## src/rtl/lifo_stack_p.sv

```systemverilog
// Parametrised LIFO with registered top-of-stack peek, a popped-data register,
// full/empty/count status and sticky overflow/underflow flags.
module lifo_stack_p #(
    parameter int DATA_WIDTH = 4,
    parameter int DEPTH      = 64,
    parameter int CNT_WIDTH  = $clog2(DEPTH + 1)
) (
    input  logic                  clk,
    input  logic                  reset,
    input  logic                  push,
    input  logic                  pop,
    input  logic [DATA_WIDTH-1:0] d,
    input  logic                  err_clr,
    output logic [DATA_WIDTH-1:0] q,
    output logic                  q_valid,
    output logic [DATA_WIDTH-1:0] top,
    output logic [CNT_WIDTH-1:0]  count,
    output logic                  full,
    output logic                  empty,
    output logic                  overflow,
    output logic                  underflow
);

    localparam int PTR_WIDTH = $clog2(DEPTH);

    logic [DATA_WIDTH-1:0] mem_q [DEPTH];

    logic [CNT_WIDTH-1:0]  count_q, count_d;
    logic [DATA_WIDTH-1:0] top_q, top_d;
    logic [DATA_WIDTH-1:0] q_q, q_d;
    logic                  q_valid_q, q_valid_d;
    logic                  full_q, full_d;
    logic                  empty_q, empty_d;
    logic                  ovf_q, ovf_d;
    logic                  udf_q, udf_d;

    logic                  wr_en;
    logic [PTR_WIDTH-1:0]  wr_idx;
    logic [CNT_WIDTH-1:0]  cnt_m1, cnt_m2;
    logic                  new_ovf, new_udf;

    assign cnt_m1 = count_q - CNT_WIDTH'(1);
    assign cnt_m2 = count_q - CNT_WIDTH'(2);

    always_comb begin
        count_d   = count_q;
        top_d     = top_q;
        q_d       = q_q;
        q_valid_d = 1'b0;
        wr_en     = 1'b0;
        wr_idx    = '0;
        new_ovf   = 1'b0;
        new_udf   = 1'b0;

        unique case ({push, pop})
            2'b10: begin
                if (!full_q) begin
                    wr_en   = 1'b1;
                    wr_idx  = count_q[PTR_WIDTH-1:0];
                    count_d = count_q + CNT_WIDTH'(1);
                    top_d   = d;
                end else begin
                    new_ovf = 1'b1;
                end
            end
            2'b01: begin
                if (!empty_q) begin
                    q_d       = top_q;
                    q_valid_d = 1'b1;
                    count_d   = cnt_m1;
                    // The entry below the current top becomes the new peek value.
                    top_d     = (count_q >= CNT_WIDTH'(2)) ? mem_q[cnt_m2[PTR_WIDTH-1:0]] : '0;
                end else begin
                    new_udf = 1'b1;
                end
            end
            2'b11: begin
                if (!empty_q) begin
                    q_d       = top_q;
                    q_valid_d = 1'b1;
                    wr_en     = 1'b1;
                    wr_idx    = cnt_m1[PTR_WIDTH-1:0];
                    top_d     = d;
                end else begin
                    // Empty stack: the pushed word goes straight out, nothing is stored.
                    q_d       = d;
                    q_valid_d = 1'b1;
                end
            end
            default: ;
        endcase

        full_d  = (count_d == CNT_WIDTH'(DEPTH));
        empty_d = (count_d == '0);
        ovf_d   = (ovf_q & ~err_clr) | new_ovf;
        udf_d   = (udf_q & ~err_clr) | new_udf;
    end

    always_ff @(posedge clk) begin
        if (reset) begin
            count_q   <= '0;
            top_q     <= '0;
            q_q       <= '0;
            q_valid_q <= 1'b0;
            full_q    <= 1'b0;
            empty_q   <= 1'b1;
            ovf_q     <= 1'b0;
            udf_q     <= 1'b0;
        end else begin
            count_q   <= count_d;
            top_q     <= top_d;
            q_q       <= q_d;
            q_valid_q <= q_valid_d;
            full_q    <= full_d;
            empty_q   <= empty_d;
            ovf_q     <= ovf_d;
            udf_q     <= udf_d;
        end
    end

    // Storage is deliberately not reset; only entries below count are ever read.
    always_ff @(posedge clk) begin
        if (!reset && wr_en) begin
            mem_q[wr_idx] <= d;
        end
    end

    assign q         = q_q;
    assign q_valid   = q_valid_q;
    assign top       = top_q;
    assign count     = count_q;
    assign full      = full_q;
    assign empty     = empty_q;
    assign overflow  = ovf_q;
    assign underflow = udf_q;

endmodule
```

## config.mk

```make
export PLATFORM = asap7
export DESIGN_NAME = lifo_stack_p
export DESIGN_NICKNAME = d
export VERILOG_FILES = /design/src/rtl/lifo_stack_p.sv
export SDC_FILE = /design/constraint.sdc
export NUM_CORES = 1
export LEC_CHECK = 0
export BUFFER_PORTS_ARGS = -buffer_cell BUFx2_ASAP7_75t_R
export CAP_MARGIN = 20
export CORE_UTILIZATION = 34
export CORNER = BC
export DETAILED_ROUTE_END_ITERATION = 10
export PLACE_DENSITY = 0.59
export SETUP_SLACK_MARGIN = 10.0
export SLEW_MARGIN = 25
export SYNTH_ARGS = -nofsm -noshare
export SYNTH_HDL_FRONTEND = slang
export SYNTH_SLANG_ARGS = --single-unit
```

## constraint.sdc

```tcl
# times in ps, capacitances in fF
create_clock -name clk -period 490 [get_ports clk]
set_input_delay 0 -clock clk [delete_from_list [all_inputs] [get_ports clk]]
set_output_delay 0 -clock clk [all_outputs]
set_load 2 [all_outputs]
```

# Word level (Yosys, flattened, before mapping)
# Memory sizes are Yosys's and may differ from the RTL's.
# Index checks and enable logic that the tools add are counted.
[op_classes]
add_sub_neg = 3
n_mul = 0
div = 0
magnitude_cmp = 1
n_eq_ne = 7
shifts = 0
mux = 24
bitwise_logic = 5
reduce_logical = 7
[ops]
columns = ["op", "n"]
rows = [
  ["two-way mux 4 bit", 6],
  ["two-way mux 7 bit", 2],
  ["case mux 7 bit (2 select lines)", 1],
  ["two-way mux 6 bit", 2],
  ["case mux 4 bit (3 select lines)", 1],
  ["case mux 6 bit (2 select lines)", 1],
  ["two-way mux 1 bit", 8],
  ["case mux 4 bit (2 select lines)", 1],
  ["adder 7 x 1 -> 7 bit, second input constant", 1],
  ["equality test 7 bit, second input constant", 1],
  ["greater-or-equal comparator 7 x 2 -> 1 bit, second input constant", 1],
  ["logical NOT 7 bit", 1],
  ["subtractor 7 x 1 -> 7 bit, second input constant", 1],
  ["inequality test 2 bit, second input constant", 3],
  ["subtractor 6 x 2 -> 6 bit, second input constant", 1],
  ["equality test 2 bit, second input constant", 2],
  ["case mux 1 bit (2 select lines)", 2],
  ["AND reduction 4 bit", 1],
  ["nonzero test 3 bit", 1],
  ["bitwise AND 1 bit", 2],
  ["equality test 2 x 1 -> 1 bit, second input constant", 1],
  ["bitwise OR 1 bit", 2],
  ["AND reduction 2 bit", 1],
  ["nonzero test 2 bit", 1],
  ["other kinds (3)", 3],
]
[word_totals]
ff_bits = 20
latch_bits = 0
ram_bits = 256
romBits = 0
in_bits = 9
output_inout_bits = 20
word_cells = 56
memories = 1
[mem_list]
columns = ["name", "depth", "width", "rd", "rd_clocked_by_memory_dff", "write_ports", "line", "rtl"]
rows = [
  ["mem_q", 64, 4, 1, 0, 1, "26", "logic [DATA_WIDTH-1:0] mem_q [DEPTH];"],
]

# Depth between registers and ports, before layout
# Gate-level depths: netlist of run 1.
[logic_depth]
depth_word = 5
ltp_mapped = 11
depth_no_buf = 7

# Worst setup path before layout of run 1
# OpenSTA, ideal clock, no wires.
[synth_path]
path_kind = "flip-flop to flip-flop"
startpoint = "register count_q[0] (netlist: count[0])"
endpoint = "memory mem_q[22][2]"
setup_ps = 15.1
t_arrival_ps = 229.2
t_required_ps = 474.9
setup_slack_ps = 245.8
stages_incl_launch_ff = 10
n_path_buf = 3
synth_period_minus_slack_ps = 244.2
path_cell_list = "DFFHQNx1 > BUFx6f > AND4x1 > XNOR2x2 > OAI22x1 > AND3x1 > BUFx4f > BUFx4f > AND3x1 > AO21x2"
[synth_between]
elab_chain_cells = 3
word_cells_on_any_way = 4
classes_between = "add/sub (1); mux (3)"
[synth_lines]
columns = ["element", "line", "rtl"]
rows = [
  ["start, declared", "28", "logic [CNT_WIDTH-1:0] count_q, count_d;"],
  ["start signal, assigned", "110", "count_q <= count_d;"],
  ["subtractor 7 x 1 -> 7 bit", "42", "assign cnt_m1 = count_q - CNT_WIDTH'(1);"],
  ["two-way mux 6 bit", "78", "if (!empty_q) begin"],
  ["case mux 6 bit (2 select lines) (*)", "55", "unique case ({push, pop})"],
  ["end, declared", "26", ""],
]
# Every way passes the cells marked *; elsewhere a longest branch is shown, timed or not.

# Worst setup path in the final report of run 1
[layout_path]
startpoint = "register count_q[0] (netlist: count[0])"
endpoint = "register top_q[0] (netlist: top[0])"
[layout_between]
elab_chain_cells = 5
word_cells_on_any_way = 6
classes_between = "add/sub (1); order compare (1); mux (3); memory (1)"
[layout_lines]
columns = ["element", "line", "rtl"]
rows = [
  ["subtractor 6 x 2 -> 6 bit", "43", "assign cnt_m2 = count_q - CNT_WIDTH'(2);"],
  ["memory (64 x 4 bit)", "n/a", ""],
  ["two-way mux 4 bit (*)", "72", "top_d = (count_q >= CNT_WIDTH'(2)) ? mem_q[cnt_m2[PTR_WIDTH-1:0]] : '0;"],
  ["two-way mux 4 bit (*)", "67", "if (!empty_q) begin"],
  ["case mux 4 bit (3 select lines) (*)", "55", ""],
  ["end signal, assigned", "111", "top_q <= top_d;"],
  ["end, declared", "29", "logic [DATA_WIDTH-1:0] top_q, top_d;"],
]
# Every way passes the cells marked *; elsewhere a longest branch is shown, timed or not. The select of a mux whose other input is x is not followed.
# A chain may end at the register's enable or synchronous reset.

==> summary.md, run 1 <==
| Metric | Value |
|---|---|
| Status | finished, final reports clean |
| CTS sink cnt | 276 |
| Hold crit path type | primary input to flop |
| Cell Area, Synth | 205 sq um |
| Vias per cell | 7.97 |
| Routed Antenna Nets | 0 |
| PD cells | 11300 nW/um^2 |
| Inserted Clock Buffers | 17 |
| Detailed placement HPWL | 2980 microns |
| Via count of the first global-routing pass | 12071 |
| RSZ-0062 raised after global routing | false |
| Clock buffer depth | 3 |
| Ratio of cells with drive above 1 in the final layout | 0.273 |
| Unique masters post-synth | 43 |
| Synth warnings | 1 |
| Initial Util | 0.344 |
| Worst rel slew slack | 0.204 |
| M2 WL | 2030 microns |
| Worst EP arrival | 443 ps |
| Die Y | 26.5 microns |
| Root Driver | BUFx8 |
| Fmax | 2580 MHz |
| Seq cells post-synth | 276 |
| Die width | 26.5 microns |
| Worst setup EP type | flop |
| Max-cap violations | 0 |
| Hold Vio Cnt, Final | 0 |
| Clock latency on the worst-skew pair | 68 ps |
| Most common cell after layout, fill and taps aside | DFFHQNx1 |
| Drc violations | 0 |
| Async SR Flop Fraction | 0 |
| TritonCTS clock tree | done |
| M4 wire length | 423 microns |
| Final Critical Period | 387 ps |
| Sequential share of the synthesized area | 0.394 |
| Reg clk slew, reported paths | 15 ps |
| Mapped Nets | 1617 |
| Core ar. | 594 sq um |
| Syn_area_per_cell | 0.127 sq um |
| CP startpoint kind | flop |
| R2R Setup Slk | 103 ps |
| GP Congestion | 0.574 |
| Ant diodes | 0 |
| Pre-Repair DR Iteration Count | 4 |
| Most frequent cells in the layout | 275 x DFFHQNx1, 189 x AO21x1, 186 x NOR2x1 |
| Site Rows | 90 |
| Area growth syn-to-layout | 2.22% |
| Final instance area | 209 sq um |
| Clk_skew | 8.22 ps |
| DR vias | 13882 |
| Layout Nets | 1562 |
| Wire per inst | 2.75 microns |
| P_leak | 0.144 uW |
| Placed inst area | 201 sq um |
| Fin. max-slew vios | 0 |
| GRT Util Overall | 0.0798 |
| First DRT Iteration DRCs | 392 |
| Predominant post-synthesis flop cell | DFFHQNx1 |
| GR Overflow Total | 0 |
| Worst-path fanout max | 62 |
| VDD IR-drop max | 3.02 mV |
| Full die area | 704 sq um |
| I/O pin count | 29 |
| Buffers on Ports | 28 |
| Slew @ Worst Pin | 255 ps |
| Depth of the CTS H-tree | 1 |
| First-pass GRT wire length | 7070 microns |
| Critical Path RT | 546 ps |
| Detailed Route WL | 4790 microns |
| Pin count of the biggest net entering global routing | 99 |
| Final worst-path cycle share | 0.790 |
| Setup-failing EPs final | 0 |
| Kind of critical path | flop to flop |
| Cells after Synth | 1608 |
| Final setup TNS | 0 ps |
| M3 WL | 2270 microns |
| Post-CTS Setup Inserts | 0 |
## worst paths after layout
kind                 from  cells after the start      endpoint
max              count[0]                      8        top[0]
min                   pop                      6          q[1]
min reg2reg  mem_q[27][3]                      1  mem_q[27][3]
max reg2reg      count[0]                      8        top[0]
## Yosys cell counts, types with 3 or more instances
cell type  instances  share of area
OAI22x1           15          0.011
OR5x1              3         0.0017
AO221x1            5         0.0036
OR3x1             21         0.0090
AND3x1            84          0.036
OAI21x1            7         0.0040
DFFHQNx1         276           0.39
OR2x2              6         0.0026
OA21x2            54          0.027
AND4x1             9         0.0045
AOI21x1           39          0.022
AO21x2            70          0.035
INVx1            106          0.023
NOR2x1           186          0.080
XNOR2x2           11         0.0086
OR4x1             19         0.0095
AND2x2            61          0.026
NAND2x1          158          0.068
BUFx3             32          0.014
OA211x2           85          0.048
BUFx4f             3         0.0017
AO21x1           189          0.081
OA33x2             5         0.0036
BUFx6f            25          0.018
AND2x4            18          0.013
AO32x1            14         0.0080
BUFx2             73          0.026
NAND2x2            7         0.0050
AO33x2             5         0.0036
INVx2              5         0.0014
## timing repair
| item | CTS | global route |
|---|---|---|
| hold buffers | 21 | 0 |
| gates resized for setup | 0 | 0 |
| hold endpoints to repair | 53 | 0 |
## routing by layer
metal / share of wire / global-route usage
M6: 0.0015 / 0.00124
M2: 0.42 / 0.201
M4: 0.088 / 0.0168
M3: 0.47 / 0.158
M7: 0 / 0
M5: 0.012 / 0.0102
## through the flow
stage               worst slack [ps]  power [uW]  hold WS, ps  cells   util
floorplan                        246        1670         15.7   1608      -
global placement                 133        1730         30.9   1693  0.338
detailed placement               132        1730         30.8   1693  0.338
CTS                              131        2360         3.60   1742  0.352
global route                     106        2420         3.16   1742  0.352
finish                           103        2360         5.38   1742  0.352
## cell families (layout without fill, tap and decap cells)
family	Yosys count	count (layout)	share of synthesized area
AOI/OAI and AO/OA	495	495	0.253
and+or+nand+nor	578	578	0.259
DFF	276	276	0.394
buffers and inverters	246	200	0.0841
xor gates and xnor gates	13	13	0.0103
## critical path, stage by stage (launching register included)
cell and delay, ps:
DFFHQNx3 90, INVx3 46, BUFx6f 31, AO21x1 43
OAI22x1 11, AO21x1 18, OA211x2 21, OR4x1 16
AND4x1 22
## cell type report
class                           instances  area [sq um]
Clock buffer                           23          5.70
Clock inverter                          5         0.991
Fill cell                            2697           385
Inverter                              113          5.07
Multi-Input combinational cell       1086           107
Sequential cell                       276          80.5
Tap cell                              180          5.25
Timing Repair Buffer                   59          4.68
## sequential cells by signal (all words and copies together), names as in the netlist
register and cells:
count 7, empty 1, full 1, mem_q 256
overflow 1, q 4, q_valid 1, top 4
underflow 1
## report_power, final
group / total [uW] / internal (uW) / switching, uW
combinational: 625 / 308 / 317
sequential: 1090 / 1010 / 79.1
clock: 651 / 329 / 322
(Power assumes the default switching activity.)
==> inputs of run 2 (changes only) <==
Clock period 490 ps to 380 ps, I/O delays scaled along.
==> summary.md, run 2 (same netlist as run 1, synthesis figures left out) <==
| Metric | Value |
|---|---|
| Status | finished, final reports clean |
| Vias per cell | 8.03 (+0.72%) |
| R2R Setup Slk | 52 ps (-50 ps) |
| Hold path cells | 3 (-3) |
| Final worst-path cycle share | 0.862 (+0.0720) |
| VDD IR-drop max | 4.21 mV (+39%) |
| Switch Pwr | 916 uW (+28%) |
| I/O pin count | 29 (unchanged) |
| Fillers | 2748 (+1.9%) |
| Initial Util | 0.344 (unchanged) |
| Pin count of the biggest net entering global routing | 82 (-17%) |
| Reg2Reg Depth | 9 (+1) |
| Hold crit path type | primary input to flop |
| Most flops, register | mem_q |
| Die width | 26.5 microns (unchanged) |
| Setup-failing EPs final | 0 (unchanged) |
| Detailed placement HPWL | 3110 microns (+4.4%) |
| Depth of the CTS H-tree | 1 (unchanged) |
| Crit. Startpoint | count[3] |
| Ratio of cells with drive above 1 in the final layout | 0.281 (+0.00829) |
| TritonCTS clock tree | done |
| Register area | 80.5 sq um (unchanged) |
| Worst rel slew slack | 0.358 (+0.154) |
| Clock buffer depth | 3 (unchanged) |
| Pre-Repair DR Iteration Count | 4 (unchanged) |
| DR vias | 14126 (+1.8%) |
| GP Congestion | 0.577 (+0.38%) |
| Buffers on Ports | 28 (unchanged) |
| Clock share of power | 0.279 (+0.004) |
| Hold-fix buffers, CTS | 25 (+19%) |
| Ant diodes | 0 (unchanged) |
| Clk_skew | 7.36 ps (-0.861 ps) |
| Final Critical Period | 328 ps (-59.5 ps) |
| CP startpoint kind | flop |
| Site Rows | 90 (unchanged) |
| PD cells | 14600 nW/um^2 (+29%) |
| GRT Util Overall | 0.0810 (+0.00121) |
| Fin. max-slew vios | 0 (unchanged) |
| RSZ-0062 raised after global routing | false |
| Worst setup EP type | flop |
| Layout Nets | 1579 (+1.1%) |
| Die Y | 26.5 microns (unchanged) |
| Area of the multi-input gates | 107 sq um (unchanged) |
| GR Overflow Total | 0 (unchanged) |
| Worst EP arrival | 389 ps (-54 ps) |
| Clock latency on the worst-skew pair | 67 ps (about the same) |
| Area growth syn-to-layout | 2.88% |
| Total power draw | 3080 uW (+30%) |
| Routed Antenna Nets | 0 (unchanged) |
| Drc violations | 0 (unchanged) |
| Most frequent cells in the layout | 275 x DFFHQNx1, 189 x AO21x1, 186 x NOR2x1 |
| CP endpoint | mem_q[16][2] |
| Max reg flops | 256 (unchanged) |
| Root Driver | BUFx8 |
| Core ar. | 594 sq um (unchanged) |
| Logic pwr share | 0.268 (+0.003) |
| First DRT Iteration DRCs | 341 (-13%) |
| RR Endpoint | mem_q[16][2] |
| First-pass GRT wire length | 7170 microns (+1.4%) |
| Gates resized, CTS repair | 0 (unchanged) |
| Critical Path RT | 442 ps (-104 ps) |
| CTS sink cnt | 276 (unchanged) |
| Kind of critical path | flop to flop |
| Reg clk slew, reported paths | 16 ps (about the same) |
| Worst-path fanout max | 18 (-71%) |
| Switching portion of total power | 0.298 (-0.00603) |
| Most common cell after layout, fill and taps aside | DFFHQNx1 |
| Slew @ Worst Pin | 205 ps (-49.3 ps) |
| Fmax | 3050 MHz (+18%) |
| Via count of the first global-routing pass | 12140 (+0.57%) |
| Final setup TNS | 0 ps (unchanged) |
| Wire per inst | 2.76 microns (+0.30%) |
| Post-CTS Setup Inserts | 0 (unchanged) |
| Inserted Clock Buffers | 16 (-1) |
| P_leak | 0.146 uW (+1.4%) |
| Detailed Route WL | 4850 microns (+1.3%) |
| Pint | 2160 uW (+31%) |
| Full die area | 704 sq um (unchanged) |
| Hold Vio Cnt, Final | 0 (unchanged) |
| Max-cap violations | 0 (unchanged) |
| Seq pwr share | 0.454 (-0.006) |
| Min-delay src | d[1] |
| RR Startpoint | count[3] |
## run 2: power by group through the flow
stage,Combinational (uW),Clock [uW],Sequential [uW]
2_1_floorplan,739,0,1410
3_3_place_gp,806,0,1430
5_1_grt,854,891,1400
4_1_cts,819,862,1400
6_report,824,857,1400
3_5_place_dp,807,0,1440
## run 2: per-layer routing
metal / GRT usage / vias up / wire length [microns]
M7: 0 / - / 0
M4: 0.0129 / 55 / 399
M5: 0.0117 / 0 / 74
M3: 0.163 / 780 / 2310
M6: 0 / 0 / 0
M1: - / 5356 / -
M2: 0.204 / 7935 / 2070
## run 2: worst min-delay path by stage
stage	slack, ps	to
after global routing	4	mem_q[60][1]
after global placement	31	underflow
after detailed placement	31	overflow
final	3	mem_q[60][1]
after CTS	4	mem_q[60][1]
after floorplan	16	count[6]
## run 2: worst max-delay path: stages (launching register included)
cell and delay (ps):
DFFHQNx1 87, AND4x1 33, XNOR2x2 31, OAI22x1 32, AND3x1 30, BUFx3 30
AND2x4 27, NOR2x1 8, AO21x1 16, BUFx2 13
## run 2: final cells by class
| class | instances | share of cell area |
|---|---|---|
| Inverter | 113 | 0.0241 |
| Multi-Input combinational cell | 1086 | 0.508 |
| Clock buffer | 26 | 0.0299 |
| Sequential cell | 276 | 0.383 |
| Clock inverter | 2 | 0.000901 |
| Timing Repair Buffer | 77 | 0.0297 |
| Tap cell | 180 | 0.0249 |
## run 2: stage by stage
stage / std cells / area, sq um / setup WS (ps) / util / hold WS, ps
6_report: 1760 / 210 / 52.5 / 0.354 / 3.42
5_1_grt: 1760 / 210 / 48.2 / 0.354 / 3.84
4_1_cts: 1760 / 210 / 62.3 / 0.354 / 4.08
3_5_place_dp: 1707 / 202 / 69.1 / 0.340 / 31.3
3_3_place_gp: 1707 / 202 / 70.6 / 0.340 / 31.4
2_1_floorplan: 1608 / 205 / 136 / - / 15.7
==> inputs of run 3 (changes only) <==
Settings changed: CELL_PAD_IN_SITES_DETAIL_PLACEMENT set to 0, CELL_PAD_IN_SITES_GLOBAL_PLACEMENT set to 1, PLACE_DENSITY 0.59 to 0.68.
==> summary.md, run 3 (same netlist as run 1, synthesis figures left out) <==
| Metric | Value |
|---|---|
| Via count of the first global-routing pass | 12147 (+0.058%) |
| Most common cell after layout, fill and taps aside | DFFHQNx1 |
| Status | complete, but fails checks |
| Hold crit path type | primary input to flop |
| Max reg flops | 256 (unchanged) |
| Crit path cell chain | BUFx3 -> AND2x2 -> XNOR2x2 -> AO221x1 -> AO21x1 -> OA211x2 -> OR4x1 -> OA211x2 |
| Most flops, register | mem_q |
| Kind of critical path | flop to flop |
| Crit-path slowest cell | XNOR2x2 |
| I/O pin count | 29 (unchanged) |
| Final worst-path cycle share | 0.819 (-0.0428) |
| Clk_skew | 6.09 ps (-1.27 ps) |
| GR Overflow Total | 0 (unchanged) |
| Area growth syn-to-layout | 2.71% |
| Drc violations | 0 (unchanged) |
| Initial Util | 0.344 (unchanged) |
| Wire per inst | 2.79 microns (+1.0%) |
| Buf+Inv Stages, Crit Path | 1 (-1) |
| Worst-path fanout max | 25 (+7) |
| Min-delay src | d[3] |
| Slew @ Worst Pin | 172 ps (-33.2 ps) |
| Max-cap violations | 0 (unchanged) |
| Die width | 26.5 microns (unchanged) |
| Pin count of the biggest net entering global routing | 78 (-4.9%) |
| Worst EP arrival | 376 ps (-13 ps) |
| Crit. Startpoint | count[1] |
| Clock latency on the worst-skew pair | 67 ps (about the same) |
| TritonCTS clock tree | done |
| Worst rel slew slack | 0.462 (+0.104) |
| Failing checks | negative hold slack |
| Most frequent cells in the layout | 275 x DFFHQNx1, 189 x AO21x1, 186 x NOR2x1 |
| M2 WL | 2100 microns (+1.2%) |
| Ratio of cells with drive above 1 in the final layout | 0.280 (-0.00137) |
| Fin. max-slew vios | 0 (unchanged) |
| Fin util | 0.353 (-0.000588) |
| Setup-failing EPs final | 0 (unchanged) |
| M4 wire length | 378 microns (-5.3%) |
| Hold Vio Cnt, Final | 1 (+1) |
| Detailed Route WL | 4900 microns (+0.84%) |
| Fmax | 3210 MHz (+5.2%) |
| Routed Antenna Nets | 0 (unchanged) |
| VDD IR-drop max | 5.00 mV (+19%) |
| Worst setup EP type | flop |
| Die Y | 26.5 microns (unchanged) |
| P_leak | 0.145 uW (-0.40%) |
| PD cells | 14500 nW/um^2 (-0.74%) |
| First-pass GRT wire length | 7210 microns (+0.59%) |
| Post-CTS Setup Inserts | 0 (unchanged) |
| First DRT Iteration DRCs | 296 (-13%) |
| Full die area | 704 sq um (unchanged) |
| Ant diodes | 0 (unchanged) |
| GP Congestion | 0.601 (+4.3%) |
| Pre-Repair DR Iteration Count | 4 (unchanged) |
| RR Startpoint | count[1] |
| Final instance area | 210 sq um (-0.17%) |
| CTS sink cnt | 276 (unchanged) |
| Depth of the CTS H-tree | 1 (unchanged) |
| Root Driver | BUFx8 |
| Max incr delay on CP | 52 ps (-35 ps) |
| Site Rows | 90 (unchanged) |
| M3 WL | 2360 microns (+2.4%) |
| Placed inst area | 202 sq um (about the same) |
| Final Critical Period | 311 ps (-16.3 ps) |
| GRT Util Overall | 0.0819 (+0.000876) |
| Critical Path RT | 445 ps (+3 ps) |
| Worst hold slack | -0.0675 ps (-3.48 ps) |
| Clock buffer depth | 3 (unchanged) |
| CP most frequent cell | OA211x2 |
| Final setup TNS | 0 ps (unchanged) |
| Detailed placement HPWL | 3110 microns (about the same) |
| Buffers on Ports | 28 (unchanged) |
| Reg clk slew, reported paths | 14 ps (-2 ps) |
| DR vias | 13937 (-1.3%) |
| CP startpoint kind | flop |
| Vias per cell | 7.93 (-1.2%) |
| Inserted Clock Buffers | 16 (unchanged) |
| Layout Nets | 1578 (-0.063%) |
| Crit path max-delay family | compound AO/OA/AOI/OAI gates |
| RSZ-0062 raised after global routing | false |
| Core ar. | 594 sq um (unchanged) |
## run 3: cell count changes in the layout (fill, tap and decap cells not counted), sizes merged
cell and delta:
INV -2, BUF -1
## run 3: worst register-to-register path, delay by kind of cell (launching register included)
| family | cells | stage delay, ps |
|---|---|---|
| AND/OR/NAND/NOR | 2 | 78 |
| AO/OA/AOI/OAI | 4 | 105 |
| flip-flops | 1 | 43 |
| XOR/XNOR | 1 | 53 |
| buffers and inverters | 1 | 32 |
## run 3: path summary, 6_finish.rpt
kind                   to  slack, ps  depth (start not counted)
max                top[1]         69                          8
min          mem_q[44][3]      -0.07                          3
max reg2reg        top[1]         69                          8
min reg2reg  mem_q[27][3]         35                          1
## run 3: cell type report
type	count	area (sq um)
multi-input combinational	1086	107
inverter	113	5.07
tap	180	5.25
fill	2714	384
clock buffer	26	6.12
sequential	276	80.5
timing repair buffer	76	6.25
## run 3: routing by layer
layer	part of all wire	GRT usage	vias up
M1	-	-	5353
M2	0.43	0.205	7841
M3	0.48	0.166	690
M4	0.077	0.0154	53
M5	0.012	0.0103	0
M6	0	0	0
M7	0	0	-
## run 3: where the power goes
| group | leakage, uW | internal [uW] | total [uW] | switching (uW) |
|---|---|---|---|---|
| logic | 0.102 | 402 | 831 | 428 |
| clock network | 0.00591 | 439 | 828 | 389 |
| registers | 0.0369 | 1300 | 1390 | 90.3 |
## run 3: stage by stage
stage | std cells | worst slack (ps) | total power [uW]
after floorplan | 1608 | 136 | 2150
after global placement | 1704 | 69.0 | 2240
after detailed placement | 1704 | 66.3 | 2240
after CTS | 1757 | 72.0 | 3050
after global routing | 1757 | 62.6 | 3120
final | 1757 | 68.7 | 3050
## run 3: timing repair
item / 4_1_cts / 5_1_grt
hold endpoints to repair: 66 / 0
gates resized for setup: 0 / 0
hold buffers: 27 / 0
